<file path="src/rtl/xor_share_arbiter.sv">
// xor_share_arbiter
// Shares one external 1-bit EXOR between N_REQ requesters. The winning
// requester's operands are streamed LSB-first through the EXOR over WIDTH
// cycles. The result is returned on a valid/ready channel, tagged with the
// requester index.
// Build option: define XOR_ARB_RR_EN for round-robin arbitration. When it is
// undefined, arbitration is fixed priority and the lowest index wins.
module xor_share_arbiter #(
    parameter int N_REQ = 4,
    parameter int WIDTH = 8
) (
    input  logic                       clk,
    input  logic                       rst,
    input  logic [N_REQ-1:0]           req_valid,
    output logic [N_REQ-1:0]           req_ready,
    input  logic [N_REQ*WIDTH-1:0]     req_a,
    input  logic [N_REQ*WIDTH-1:0]     req_b,
    output logic                       rsp_valid,
    input  logic                       rsp_ready,
    output logic [WIDTH-1:0]           rsp_data,
    output logic [$clog2(N_REQ)-1:0]   rsp_id,
    output logic                       busy,
    output logic                       xor_in1,
    output logic                       xor_in2,
    input  logic                       xor_out
);
    localparam int ID_W  = $clog2(N_REQ);
    localparam int CNT_W = (WIDTH > 1) ? $clog2(WIDTH) : 1;
    localparam logic [CNT_W-1:0] CNT_LAST = CNT_W'(WIDTH - 1);

    typedef enum logic [1:0] {
        IDLE  = 2'd0,
        SHIFT = 2'd1,
        DONE  = 2'd2
    } state_t;

    state_t           state_q, state_d;
    logic [CNT_W-1:0] cnt_q, cnt_d;
    logic [WIDTH-1:0] a_sh_q, a_sh_d;
    logic [WIDTH-1:0] b_sh_q, b_sh_d;
    logic [WIDTH-1:0] res_q, res_d;
    logic [ID_W-1:0]  id_q, id_d;
    logic             rsp_valid_q, rsp_valid_d;
    logic             busy_q, busy_d;

    logic             found;
    logic [ID_W-1:0]  win;
    logic [ID_W-1:0]  cand;
    logic             accept;

`ifdef XOR_ARB_RR_EN
    logic [ID_W-1:0]  ptr_q, ptr_d;

    // Round-robin search: the first valid requester after the last winner.
    always_comb begin
        // NOTE: every signal gets a default before any branch; a path that
        // leaves a combinational output unassigned would infer a latch.
        found = 1'b0;
        win   = '0;
        cand  = '0;
        for (int k = 1; k <= N_REQ; k++) begin
            cand = ID_W'((int'(ptr_q) + k) % N_REQ);
            if (!found && req_valid[cand]) begin
                found = 1'b1;
                win   = cand;
            end
        end
        ptr_d = accept ? win : ptr_q;
    end

    // Pointer register. After reset it points at the last index, so
    // requester 0 wins first.
    always_ff @(posedge clk) begin
        if (rst) begin
            ptr_q <= ID_W'(N_REQ - 1);
        end else begin
            ptr_q <= ptr_d;
        end
    end
`else
    // Fixed priority: the lowest valid index wins.
    always_comb begin
        found = 1'b0;
        win   = '0;
        cand  = '0;
        for (int k = 0; k < N_REQ; k++) begin
            cand = ID_W'(k);
            if (!found && req_valid[cand]) begin
                found = 1'b1;
                win   = cand;
            end
        end
    end
`endif

    // Combinational grant. It is only given in IDLE and is held off during reset.
    always_comb begin
        req_ready = '0;
        accept    = 1'b0;
        if (state_q == IDLE && !rst && found) begin
            req_ready[win] = 1'b1;
            accept         = 1'b1;
        end
    end

    // Next-state logic: capture on accept, stream bits in SHIFT, hold in DONE.
    always_comb begin
        state_d     = state_q;
        cnt_d       = cnt_q;
        a_sh_d      = a_sh_q;
        b_sh_d      = b_sh_q;
        res_d       = res_q;
        id_d        = id_q;
        rsp_valid_d = rsp_valid_q;
        busy_d      = busy_q;
        unique case (state_q)
            IDLE: begin
                if (accept) begin
                    state_d = SHIFT;
                    cnt_d   = '0;
                    a_sh_d  = req_a[int'(win)*WIDTH +: WIDTH];
                    b_sh_d  = req_b[int'(win)*WIDTH +: WIDTH];
                    id_d    = win;
                    busy_d  = 1'b1;
                end
            end
            SHIFT: begin
                a_sh_d = a_sh_q >> 1;
                b_sh_d = b_sh_q >> 1;
                // Each EXOR result enters at the MSB. After WIDTH shifts,
                // bit k holds a[k]^b[k].
                res_d            = res_q >> 1;
                res_d[WIDTH-1]   = xor_out;
                if (cnt_q == CNT_LAST) begin
                    state_d     = DONE;
                    cnt_d       = '0;
                    rsp_valid_d = 1'b1;
                end else begin
                    cnt_d = cnt_q + CNT_W'(1);
                end
            end
            DONE: begin
                if (rsp_ready) begin
                    state_d     = IDLE;
                    rsp_valid_d = 1'b0;
                    busy_d      = 1'b0;
                end
            end
            default: begin
                state_d = IDLE;
            end
        endcase
    end

    // Controller registers. Reset discards any operation in flight.
    always_ff @(posedge clk) begin
        // NOTE: state registers use non-blocking assignments, so every flop
        // samples the values from before the edge, whatever the statement order.
        if (rst) begin
            state_q     <= IDLE;
            cnt_q       <= '0;
            a_sh_q      <= '0;
            b_sh_q      <= '0;
            res_q       <= '0;
            id_q        <= '0;
            rsp_valid_q <= 1'b0;
            busy_q      <= 1'b0;
        end else begin
            state_q     <= state_d;
            cnt_q       <= cnt_d;
            a_sh_q      <= a_sh_d;
            b_sh_q      <= b_sh_d;
            res_q       <= res_d;
            id_q        <= id_d;
            rsp_valid_q <= rsp_valid_d;
            busy_q      <= busy_d;
        end
    end

    assign rsp_valid = rsp_valid_q;
    assign rsp_data  = res_q;
    assign rsp_id    = id_q;
    assign busy      = busy_q;
    assign xor_in1   = (state_q == SHIFT) & a_sh_q[0];
    assign xor_in2   = (state_q == SHIFT) & b_sh_q[0];
endmodule

</file>
<file path="config.mk">
export PLATFORM = ihp-sg13g2
export DESIGN_NAME = xor_share_arbiter
export DESIGN_NICKNAME = d
export VERILOG_FILES = /design/src/rtl/xor_share_arbiter.sv
export SDC_FILE = /design/constraint.sdc
export NUM_CORES = 1
export LEC_CHECK = 0
export BUFFER_PORTS_ARGS = -buffer_cell sg13g2_buf_2
export CAP_MARGIN = 15
export CORE_ASPECT_RATIO = 1.25
export CORE_UTILIZATION = 50
export CTS_CLUSTER_DIAMETER = 100
export DETAILED_ROUTE_END_ITERATION = 16
export HOLD_SLACK_MARGIN = 0.1
export PLACE_DENSITY = 0.81
export SLEW_MARGIN = 10
export SYNTH_ARGS = -nofsm -noshare
export SYNTH_HDL_FRONTEND = slang
export SYNTH_SLANG_ARGS = --single-unit
export TNS_END_PERCENT = 100
</file>
<file path="constraint.sdc">
create_clock -name clk -period 1.5 [get_ports clk]
set_clock_uncertainty 0.15 [all_clocks]
set_input_delay 0 -clock clk [delete_from_list [all_inputs] [get_ports clk]]
set_output_delay 0 -clock clk [all_outputs]
set_load 0.02 [all_outputs]
</file>
Word-level counts from Yosys, hierarchy flattened

Cells that the tools add are included.

Bits in registers: 33
Input port bits: 72
Output and inout bits: 18
Word-level logic and storage cells: 67

Add/sub/neg operators: 1
Magnitude comparators: 2
Eq/ne operators: 6
Shift operators: 2
Mux-type cells: 27
Bitwise operators: 2
Reduce and logical (&&, ||, !) cells: 19

Operators by type and width:

| kind                                                              | number |
|---|---|
| indexed part select 32 x 6 -> 8 bit                               | 2 |
| one-hot mux 8 bit (2 select lines)                                | 2 |
| two-way mux 8 bit                                                 | 2 |
| two-way mux 1 bit                                                 | 10 |
| two-way mux 2 bit                                                 | 5 |
| AND reduction 3 bit                                               | 3 |
| logical AND 1 bit                                                 | 6 |
| two-way mux 3 bit                                                 | 2 |
| != test 2 bit, second input constant                              | 3 |
| one-hot mux 2 bit (3 select lines)                                | 1 |
| one-hot mux 3 bit (2 select lines)                                | 1 |
| nonzero test 2 bit                                                | 3 |
| zero test 1 bit                                                   | 4 |
| two-way mux 4 bit                                                 | 1 |
| one-hot mux 1 bit (2 select lines)                                | 2 |
| AND reduction 2 bit                                               | 2 |
| adder 3 x 1 -> 3 bit, second input constant                       | 1 |
| == test 3 bit, second input constant                              | 1 |
| < comparator 2 x 3 -> 1 bit, second input constant                | 1 |
| bitwise AND 1 bit                                                 | 2 |
| demux 1 bit (select 2 bit)                                        | 1 |
| == test 2 x 1 -> 1 bit, second input constant                     | 1 |
| == test 2 bit, second input constant                              | 1 |
| greater-or-equal comparator 2 x 1 -> 1 bit, second input constant | 1 |
| zero test 2 bit                                                   | 1 |

Logic depth before layout (Yosys ltp)

Gate-level depths: netlist (run 1).

Word-level depth: 15
Depth in mapped cells: 7
Depth with buffers taken out: 4

Worst setup path before layout (run 1)

Ideal clock, no wire load.

Path type: reg-to-reg
Start: reg state_q[1]
End: reg a_sh_q[2]
Library setup time: 0.133 ns
Data arrival time: 0.828 ns
Data required time: 1.217 ns
Setup slack: 0.389 ns
Cell stages (with the launch flop): 7
Buffers on the path: 2
Clock period less this slack: 1.111 ns
Path through: dfrbpq_1 -> buf_2 -> nor3_1 -> buf_1 -> nand3_1 -> a221oi_1 -> a221oi_1

Cells in the longest elaborated chain, start to end: 6
Elaborated cells on any way between the ends: 9
Classes of those cells: 2 x eq/ne; 2 x mux; 5 x reduce/logical

RTL lines:

| item                                 | RTL line | text |
|---|---|---|
| from (decl)                          | 37       | `state_t state_q, state_d;` |
| from (signal assigned)               | 169      | `state_q <= state_d;` |
| zero test 2 bit                      | 100, 116 |  |
| logical AND 1 bit (2 in series)      | 100      | `if (state_q == IDLE && !rst && found) begin` |
| two-way mux 1 bit                    | 100      |  |
| != test 2 bit (no source line)       | --       |  |
| AND reduction 2 bit (no source line) | --       |  |
| to (signal assigned)                 | 171      | `a_sh_q <= a_sh_d;` |
| to (decl)                            | 39       | `logic [WIDTH-1:0] a_sh_q, a_sh_d;` |

Several ways; a longest one is shown, not always the timed one.
A chain may end at the register's enable or synchronous reset.

Worst setup path after layout (run 1)

Start: in req_valid[1]
End: reg a_sh_q[6]

Cells in the longest elaborated chain, start to end: 12
Elaborated cells on any way between the ends: 18
Classes of those cells: 1 x eq/ne; 1 x shift; 9 x mux; 7 x reduce/logical

RTL lines:

| item                                                                         | RTL line | text |
|---|---|---|
| from (decl)                                                                  | 14       | `input logic [N_REQ-1:0] req_valid,` |
| logical AND 1 bit *                                                          | 88       | `if (!found && req_valid[cand]) begin` |
| branches (longest 11 deep; another with indexed part select 32 x 6 -> 8 bit) | --       |  |

Every way passes the cells marked *. The select of a mux whose other input is x is not followed.

==> results of run 1 <==
## registers in the layout (all words and copies together), names as in the netlist
name       count
a_sh_q         8
busy           1
cnt_q          3
rsp_id         2
rsp_valid      1
b_sh_q         8
rsp_data       8
state_q        2
## power by group through the flow
stage,combinational [mW],sequential [mW],clock (mW)
final,0.437,1.26,0.484
after detailed placement,0.240,1.27,0
after global placement,0.237,1.27,0
after floorplan,0.132,1.27,0
after global routing,0.457,1.26,0.519
after CTS,0.373,1.25,0.462
## repair_timing
item	4_1_cts	5_1_grt
resized for setup	0	11
hold buffers	82	0
endpoints found under the hold margin	33	0
setup endpoints to repair	0	14
setup buffers	0	8
## worst max-delay path: cells and delay by family
kind / cells / cell delay, ns
AOI/OAI and AO/OA: 3 / 0.48
buffers and inverters: 3 / 0.73
and+or+nand+nor: 1 / 0.32
## worst paths after layout
check / from / endpoint / slack, ns / depth (start not counted)
worst min register to register: rsp_data[0] / rsp_data[0] / 0.15 / 2
worst max register to register: state_q[1] / a_sh_q[4] / 0 / 6
worst min-delay path: rsp_data[0] / rsp_data[0] / 0.15 / 2
worst max-delay path: req_valid[1] / a_sh_q[6] / -0.08 / 7
## layer usage
layer / wire length, um / vias up
Metal1: - / 1375
Metal2: 6900 / 1518
Metal3: 5610 / 428
Metal4: 3460 / 10
Metal5: 26 / -
## cells in the mapped netlist, drive strengths merged, types with 7 or more instances
cell type / number / share of area
a221oi: 21 / 0.082
dfrbpq: 33 / 0.43
nand3b: 14 / 0.048
nor3: 7 / 0.017
nand2: 32 / 0.062
buf: 23 / 0.055
nand3: 20 / 0.049
o21ai: 22 / 0.054
and2: 12 / 0.029
inv: 13 / 0.019
nor2: 11 / 0.022
a21oi: 28 / 0.068
## cell type report
cell class	instances	area, um^2	share of cell area
multi-input cells	186	1830	0.288
inverters	13	70.8	0.0111
tie cells	33	240	0.0376
flip-flops and latches	33	1620	0.254
clock buffers	9	131	0.0205
repair buffers	210	2440	0.383
clock inverters	7	38.1	0.00598
## per-stage QoR
stage	util	TNS [ns]	hold WS [ns]	cell area (um^2)	instances
floorplan	-	0	-0.0490	3950	288
finish	0.877	-0.321	0.150	6370	491
CTS	0.868	0	0.107	6300	484
detailed placement	0.660	0	0.0220	4790	386
global route	0.877	-0.433	0.168	6370	491
global placement	0.660	0	0.0179	4790	386
## placed cells by master, fill, tap and decap left out, types with 2 or more instances in the layout
master,count
dlygate4sd3_1,81
and2_1,11
inv_1,20
nand2b_1,2
a22oi_1,3
nand2_1,32
buf_2,99
nand3b_1,14
nand3_1,20
nor2b_2,2
nor2_1,10
a21o_1,4
nor3_1,7
a21oi_1,27
o21ai_1,22
tiehi,33
or2_1,2
buf_1,30
buf_4,9
dfrbpq_1,33
nor2b_1,2
a221oi_1,21
## cell families (layout without fill, tap and decap cells)
kind of cell | Yosys count | in the layout | synth area share
buffers and inverters | 36 | 239 | 0.0741
AO/OA/AOI/OAI | 78 | 78 | 0.226
multiplexers | 1 | 1 | 0.00488
AND/OR/NAND/NOR | 107 | 107 | 0.258
other | 1 | 33 | 0.00195
flip-flops | 33 | 33 | 0.434
==> qor.csv, run 1 <==
metric,value,unit
ios,90,
worstPathCellList,"buf_2, dlygate4sd3_1, nor4_1, a21oi_2, buf_1, o21ai_1, a21oi_1",
start_util,0.513,
busiest_layer,Metal2,
ys.flop_type,dfrbpq_1,
track_usage,0.132,
pre_cts_ws,0.199,ns
final.setup.worst_slack,-0.0834,ns
ir_drop,4.10,mV
fmax,632,MHz
drv_fanout,0,
total_power,2.18,mW
numCtsBuffers,9,
setup_viol,7,
drtIter0Drc,492,
nets,558,
row_count,25,
grt_pass1_wl,21100,um
h-tree-depth,3,
powerDensity,342,nW/um^2
use_metal3,0.157,
ys_ff_latch,33,
clock_path_buffers,2,
worstSkewPairLatency,0.23,ns
failed_checks,negative setup slack,
outcome,finished with violations,
pwr-share-seq,0.577,
yosys_warnings,1,
n_fill_cell,203,
end_kind,flip-flop,
final.period_utilization,1.06,
worst-setup-path-type,in -> reg,
num_vias,3331,
cts_tree,built,
antenna_cells,0,
p_leak,128,nW
hold_path.class,reg -> reg,
clock_sink_count,33,
cp_slowest_cell,dlygate4sd3_1,
use_metal4,0.0493,
die-area,14700,um^2
synth_cell_types,27,
core-area,7260,um^2
gp_congestion,0.564,
dp_hpwl,7520,um
drv_cap,0,
drive_gt1_frac,0.230,
die_w,112,um
syn_inst,256,
rsz0062_at_grt,true,
via_per_inst,6.78,
combPwrFrac,0.201,
critPathMaxFanout,7,
hold_viol,0,
cts_root_buf,buf_4,
die_h,131,um
maxSlewViolCount,0,
tightestPinTransition,0.318,ns
area_growth,71.1,%
taps,0,
startpoint_type,input pin,
gr-usage-metal2,0.352,
required,1.44,ns
post-route-min-period,1.58,ns
arrival,1.52,ns
p_sw,0.472,mW
grt-ovfl-total,0,
drc,0,
drt.antenna.violating_nets,0,
clockPowerShare,0.222,
intPower,1.71,mW
routed_wl,16000,um
grt_pass1_vias,2997,
cpPeakStageDelay,0.45,ns
swShare,0.217,
antenna_found_initial,0,
post_drt_wl_per_cell,32.6,um
clk_pin_slew,0.05,ns
drtPass1Iterations,5,
yosysSeqAreaShare,0.434,
syn_area_per_cell,14.5,um^2
grt_max_degree,9,
numPortBuffers,89,
relSlewSlack,0.873,
synthesis.area,3720,um^2
(Power assumes the default switching activity.)
==> inputs of run 2 (changes only) <==
CELL_PAD_IN_SITES_DETAIL_PLACEMENT = 0   (was default)
CELL_PAD_IN_SITES_GLOBAL_PLACEMENT = 1   (was default)
CORE_UTILIZATION = 38   (was 50)
PLACE_DENSITY = default   (was 0.81)
PLACE_DENSITY_LB_ADDON = 0.1   (was default)
==> run 2 against run 1 <==
The run now ends clean; via count is 23% lower; largest power group unchanged; worst hold slack worse by 0.011 ns; sequential share of layout area is 0.13 points higher; combinational power is 11% lower; clock power is 6.0% lower; critical endpoint is now b_sh_q[0]; sequential cell count stayed put; global-route usage is 4.6 points lower; routed wire length is 30% lower; worst setup slack better by 0.11 ns.
==> qor.csv, run 2 (same netlist as run 1, synthesis figures left out) <==
metric,value,unit,change
clock_sink_count,33,,unchanged
grt_max_degree,9,,unchanged
cp_slowest_cell,dlygate4sd3_1,,
nets,553,,-0.90%
worst-setup-path-type,in -> reg,,
hp-start,rsp_id[1],,
r2r_slack,0.23,ns,+0.23 ns
fmax,680,MHz,+7.6%
grt-ovfl-total,0,,unchanged
hold_path.class,reg -> reg,,
area_growth,70.2,%,
n_fill_cell,454,,+120%
p_leak,239,nW,+87%
h-tree-depth,3,,unchanged
drc,0,,unchanged
die-area,18000,um^2,+22%
rsz0062_at_grt,false,,
worst-path-buf-inv,4,,+1
start_util,0.400,,-0.112
final.period_utilization,0.981,,-0.0748
required,1.46,ns,+0.02 ns
num_vias,2567,,-23%
final_cell_mix,"buf_2, dlygate4sd3_1, dfrbpq_1, tiehi, buf_1",,
clockPowerShare,0.217,,-0.005
clock_path_buffers,2,,unchanged
end_kind,flip-flop,,
r2r_cells,6,,unchanged
cts_tree,built,,
die_h,146,um,+11%
cpPeakStageDelay,0.39,ns,-0.06 ns
r2r_start,state_q[0],,
setup_viol,0,,-7
cts_root_buf,buf_4,,
die_w,124,um,+10%
routed_wl,11200,um,-30%
worstSetupStartpoint,req_valid[2],,
numPortBuffers,89,,unchanged
hold_end,rsp_id[1],,
ios,90,,unchanged
track_usage,0.0862,,-0.0463
worstSkewPairLatency,0.22,ns,about the same
worstPathCellList,"dlygate4sd3_1, buf_4, buf_1, and2_1, a21o_1, dlygate4sd3_1, a221oi_1, o21ai_1",,
combPwrFrac,0.186,,-0.015
crit_family,buffers and inverters,,
drv_cap,0,,unchanged
gp_congestion,0.570,,+1.0%
ir_drop,3.76,mV,-8.4%
grt_pass1_wl,17200,um,-18%
intPower,1.70,mW,about the same
grt_pass1_vias,2631,,-12%
dp_hpwl,7910,um,+5.2%
post_drt_wl_per_cell,23.1,um,-29%
antenna_cells,0,,unchanged
layout_commonest_cell,buf_2,,
tightestPinTransition,0.356,ns,+0.0377 ns
powerDensity,331,nW/um^2,-3.1%
via_per_inst,5.28,,-22%
placed_cells,387,,+0.26%
tns,0,ns,+0.321 ns
pre_cts_ws,0.228,ns,+0.0288 ns
min_path_cells,2,,unchanged
drtIter0Drc,211,,-57%
final_cell_area,6330,um^2,-0.51%
clk_pin_slew,0.04,ns,about the same
fin_cells,486,,-1.0%
arrival,1.43,ns,-0.09 ns
critPathMaxFanout,7,,unchanged
hold_viol,0,,unchanged
p_sw,0.395,mW,-16%
drtPass1Iterations,4,,-1
drive_gt1_frac,0.220,,-0.00998
reg2reg_to,a_sh_q[6],,
numCtsBuffers,9,,unchanged
relSlewSlack,0.858,,-0.0151
final.setup.worst_slack,0.0288,ns,+0.112 ns
place_area,4810,um^2,+0.53%
drv_fanout,0,,unchanged
cp_common_cell,dlygate4sd3_1,,
taps,0,,unchanged
core-area,9300,um^2,+28%
post-route-min-period,1.47,ns,-0.112 ns
drt.antenna.violating_nets,0,,unchanged
outcome,"complete, no violations",,
antenna_found_initial,0,,unchanged
maxSlewViolCount,0,,unchanged
pwr-share-seq,0.597,,+0.020
swShare,0.188,,-0.0288
row_count,28,,+12%
startpoint_type,input pin,,
[run 2: through the flow]
step / total power, mW / hold WS [ns] / utilization
after global placement: 1.51 / 0.0169 / 0.518
after floorplan: 1.40 / -0.0490 / -
final: 2.10 / 0.139 / 0.681
after detailed placement: 1.51 / 0.0216 / 0.518
after CTS: 2.10 / 0.131 / 0.676
after global routing: 2.18 / 0.160 / 0.681
[run 2: worst reg2reg max path: stages, from the launching register on]
cell and delay [ns]:
dfrbpq_1 0.21, nor3_1 0.12, buf_2 0.14, buf_1 0.17, nand3_1 0.11, a221oi_1 0.14, a21oi_1 0.09
[run 2: final cells by class]
| type | count | area (um^2) | share of cell area |
|---|---|---|---|
| timing repair buffer | 205 | 2400 | 0.379 |
| multi-input combinational | 186 | 1840 | 0.290 |
| sequential | 33 | 1620 | 0.255 |
| tie | 33 | 240 | 0.0378 |
| clock buffer | 9 | 131 | 0.0206 |
| inverter | 13 | 70.8 | 0.0112 |
| clock inverter | 7 | 38.1 | 0.00602 |
[run 2: repair_timing]
action | CTS | global route
endpoints found under the hold margin | 22 | 0
gates resized for setup | 0 | 6
setup buffers | 0 | 3
endpoints found under the setup margin | 0 | 8
hold buffers | 80 | 0
[run 2: how the worst max path moves through the flow]
stage | endpoint | slack [ns] | depth (start not counted)
after CTS | b_sh_q[4] | 0.01 | 7
after global placement | a_sh_q[6] | 0.25 | 6
after global routing | b_sh_q[0] | 0.002 | 8
after floorplan | a_sh_q[2] | 0.39 | 6
after detailed placement | a_sh_q[5] | 0.23 | 6
final | b_sh_q[0] | 0.03 | 8
[run 2: power groups by stage]
stage / clock network (mW) / registers, mW / logic, mW
2_1_floorplan: 0 / 1.27 / 0.132
3_3_place_gp: 0 / 1.27 / 0.246
3_5_place_dp: 0 / 1.27 / 0.245
4_1_cts: 0.468 / 1.25 / 0.376
5_1_grt: 0.502 / 1.25 / 0.425
6_report: 0.455 / 1.25 / 0.391
[run 2: per-layer routing]
layer   track usage  vias to the layer above  wire length [um]  part of all wire
Metal2        0.231                     1134              5980              0.53
Metal1            -                     1361                 -                 -
Metal5            0                        -                 0                 0
Metal4      0.00362                        0               435             0.039
Metal3        0.124                       72              4800              0.43
==> inputs of run 3 (changes only) <==
CORE_UTILIZATION = 28   (was 38)
==> run 3 against run 2 <==
Via count is 5.4% lower; highest routed layer unchanged; power is 0.23% lower; final area is 3.4% lower; largest power group unchanged; global-route usage is 1.7 points lower; clock-buffer cell count stayed put; final cell count is 3.1% lower; die area is 26% higher; utilization is 20 points lower; combinational power is 6.1% lower; critical path depth is 1 lower; sequential power hardly changed; worst hold slack worse by 0.016 ns.
==> qor.csv, run 3 (same netlist as run 1, synthesis figures left out) <==
metric,value,unit,change
grt_max_degree,9,,unchanged
post-route-min-period,1.46,ns,-0.00828 ns
p_sw,0.405,mW,+2.5%
pre_cts_ws,0.231,ns,+0.00371 ns
drt-metal2-wl,6140,um,+2.7%
end_kind,flip-flop,,
grt-ovfl-total,0,,unchanged
track_usage,0.0688,,-0.0174
hold_viol,0,,unchanged
drv_cap,0,,unchanged
gr-usage-metal2,0.181,,-0.0497
hold_slack,0.123,ns,-0.0161 ns
wl_metal3,4830,um,+0.62%
setup_viol,0,,unchanged
core-area,12800,um^2,+38%
clock_sink_count,33,,unchanged
die_w,138,um,+12%
tns,0,ns,unchanged
start_util,0.290,,-0.110
startpoint_type,input pin,,
die_h,164,um,+13%
cpPeakStageDelay,0.39,ns,about the same
final_cell_mix,"buf_2, dlygate4sd3_1, dfrbpq_1, tiehi, nand2_1",,
drtIter0Drc,110,,-48%
taps,0,,unchanged
tightestPinTransition,0.318,ns,-0.0375 ns
final.setup.worst_slack,0.0371,ns,+0.00828 ns
grt_pass1_vias,2641,,+0.38%
worst-setup-path-type,in -> reg,,
antenna_cells,0,,unchanged
intPower,1.69,mW,-0.88%
final.period_utilization,0.975,,-0.00552
fin_cells,471,,-3.1%
hold_path.class,in -> reg,,
via_per_inst,5.15,,-2.4%
rsz0062_at_grt,false,,
cts_setup_buffers,0,,unchanged
fmax,684,MHz,+0.57%
required,1.47,ns,about the same
post_drt_wl_per_cell,23.6,um,+2.2%
drt.antenna.violating_nets,0,,unchanged
h-tree-depth,3,,unchanged
layout_commonest_cell,buf_2,,
numPortBuffers,89,,unchanged
ir_drop,3.29,mV,-12%
worst-path-buf-inv,4,,unchanged
use_metal4,0,,-0.00362
busiest_layer,Metal2,,
arrival,1.43,ns,about the same
powerDensity,342,nW/um^2,+3.3%
nets,538,,-2.7%
worstPathCellList,"dlygate4sd3_1, buf_2, o21ai_1, dlygate4sd3_1, nand3_1, dlygate4sd3_1, a21o_1",,
crit_family,buffers and inverters,,
combPwrFrac,0.175,,-0.011
antenna_found_initial,0,,unchanged
numCtsBuffers,9,,unchanged
cts_tree,built,,
drc,0,,unchanged
relSlewSlack,0.873,,+0.0149
pwr-share-seq,0.598,,about the same
worstSkewPairLatency,0.23,ns,about the same
p_leak,458,nW,+92%
outcome,"complete, no violations",,
wl_metal4,132,um,-70%
drive_gt1_frac,0.225,,+0.00489
use_metal3,0.105,,-0.0196
maxSlewViolCount,0,,unchanged
die-area,22600,um^2,+26%
clockPowerShare,0.226,,+0.009
gp_congestion,0.556,,-2.4%
drv_fanout,0,,unchanged
critPathMaxFanout,1,,-6
swShare,0.193,,+0.00516
cp_common_cell,dlygate4sd3_1,,
grt_pass1_wl,17000,um,-0.92%
n_fill_cell,796,,+75%
ios,90,,unchanged
row_count,33,,+18%
dp_hpwl,8380,um,+5.9%
num_vias,2428,,-5.4%
cts_root_buf,buf_4,,
drtPass1Iterations,4,,unchanged
placed_cells,385,,-0.52%
area_growth,64.4,%,
routed_wl,11100,um,-0.99%
clk_pin_slew,0.04,ns,about the same
cp_slowest_cell,dlygate4sd3_1,,
clock_path_buffers,2,,unchanged
## run 3: cell count changes in the layout (fill, tap and decap cells not counted)
| cell | delta |
|---|---|
| nor3_1 | +1 |
| nor2b_1 | +2 |
| nor2b_2 | -2 |
| buf_2 | +4 |
| buf_4 | -1 |
| or2_2 | -1 |
| buf_1 | -8 |
| nor3_2 | -1 |
| or2_1 | +1 |
| dlygate4sd3_1 | -10 |
## run 3: layer usage
metal / vias to the layer above / share of wire
Metal1: 1333 / -
Metal2: 1070 / 0.55
Metal3: 25 / 0.43
Metal4: 0 / 0.012
Metal5: - / 0
## run 3: power by group through the flow
stage / clock network (mW) / registers (mW) / logic [mW]
6_report: 0.474 / 1.25 / 0.367
5_1_grt: 0.523 / 1.26 / 0.406
4_1_cts: 0.488 / 1.25 / 0.364
3_5_place_dp: 0 / 1.27 / 0.250
3_3_place_gp: 0 / 1.27 / 0.253
2_1_floorplan: 0 / 1.27 / 0.132
## run 3: worst paths after layout
path	startpoint	endpoint	slack [ns]	cells past startpoint
max reg2reg	state_q[0]	rsp_id[1]	0.09	6
max	req_b[7]	b_sh_q[7]	0.04	7
min	req_valid[2]	b_sh_q[3]	0.12	5
min reg2reg	rsp_id[0]	rsp_id[0]	0.15	2
## run 3: stage by stage
step / power (mW) / area (um^2) / utilization
6_report: 2.09 / 6120 / 0.477
2_1_floorplan: 1.40 / 3950 / -
4_1_cts: 2.11 / 6080 / 0.475
5_1_grt: 2.18 / 6120 / 0.477
3_3_place_gp: 1.52 / 4800 / 0.375
3_5_place_dp: 1.52 / 4800 / 0.375
## run 3: area by class of cell
cell class              instances  area [um^2]  share of cell area
repair buffers                190         2200               0.360
clock inverters                 7         38.1             0.00623
clock buffers                   9          131              0.0214
flip-flops and latches         33         1620               0.264
tie cells                      33          240              0.0391
multi-input cells             186         1820               0.298
inverters                      13         70.8              0.0116
## run 3: what timing repair did
item / CTS / global route
gates resized for setup: 0 / 2
endpoints found under the hold margin: 22 / 3
endpoints found under the setup margin: 0 / 6
hold buffers: 68 / 6
## run 3: worst register-to-register path, delay by kind of cell, from the launching register on
family                 cells  stage delay (ns)
buffers and inverters      3             0.64
and+or+nand+nor            3             0.28
DFF                        1             0.23
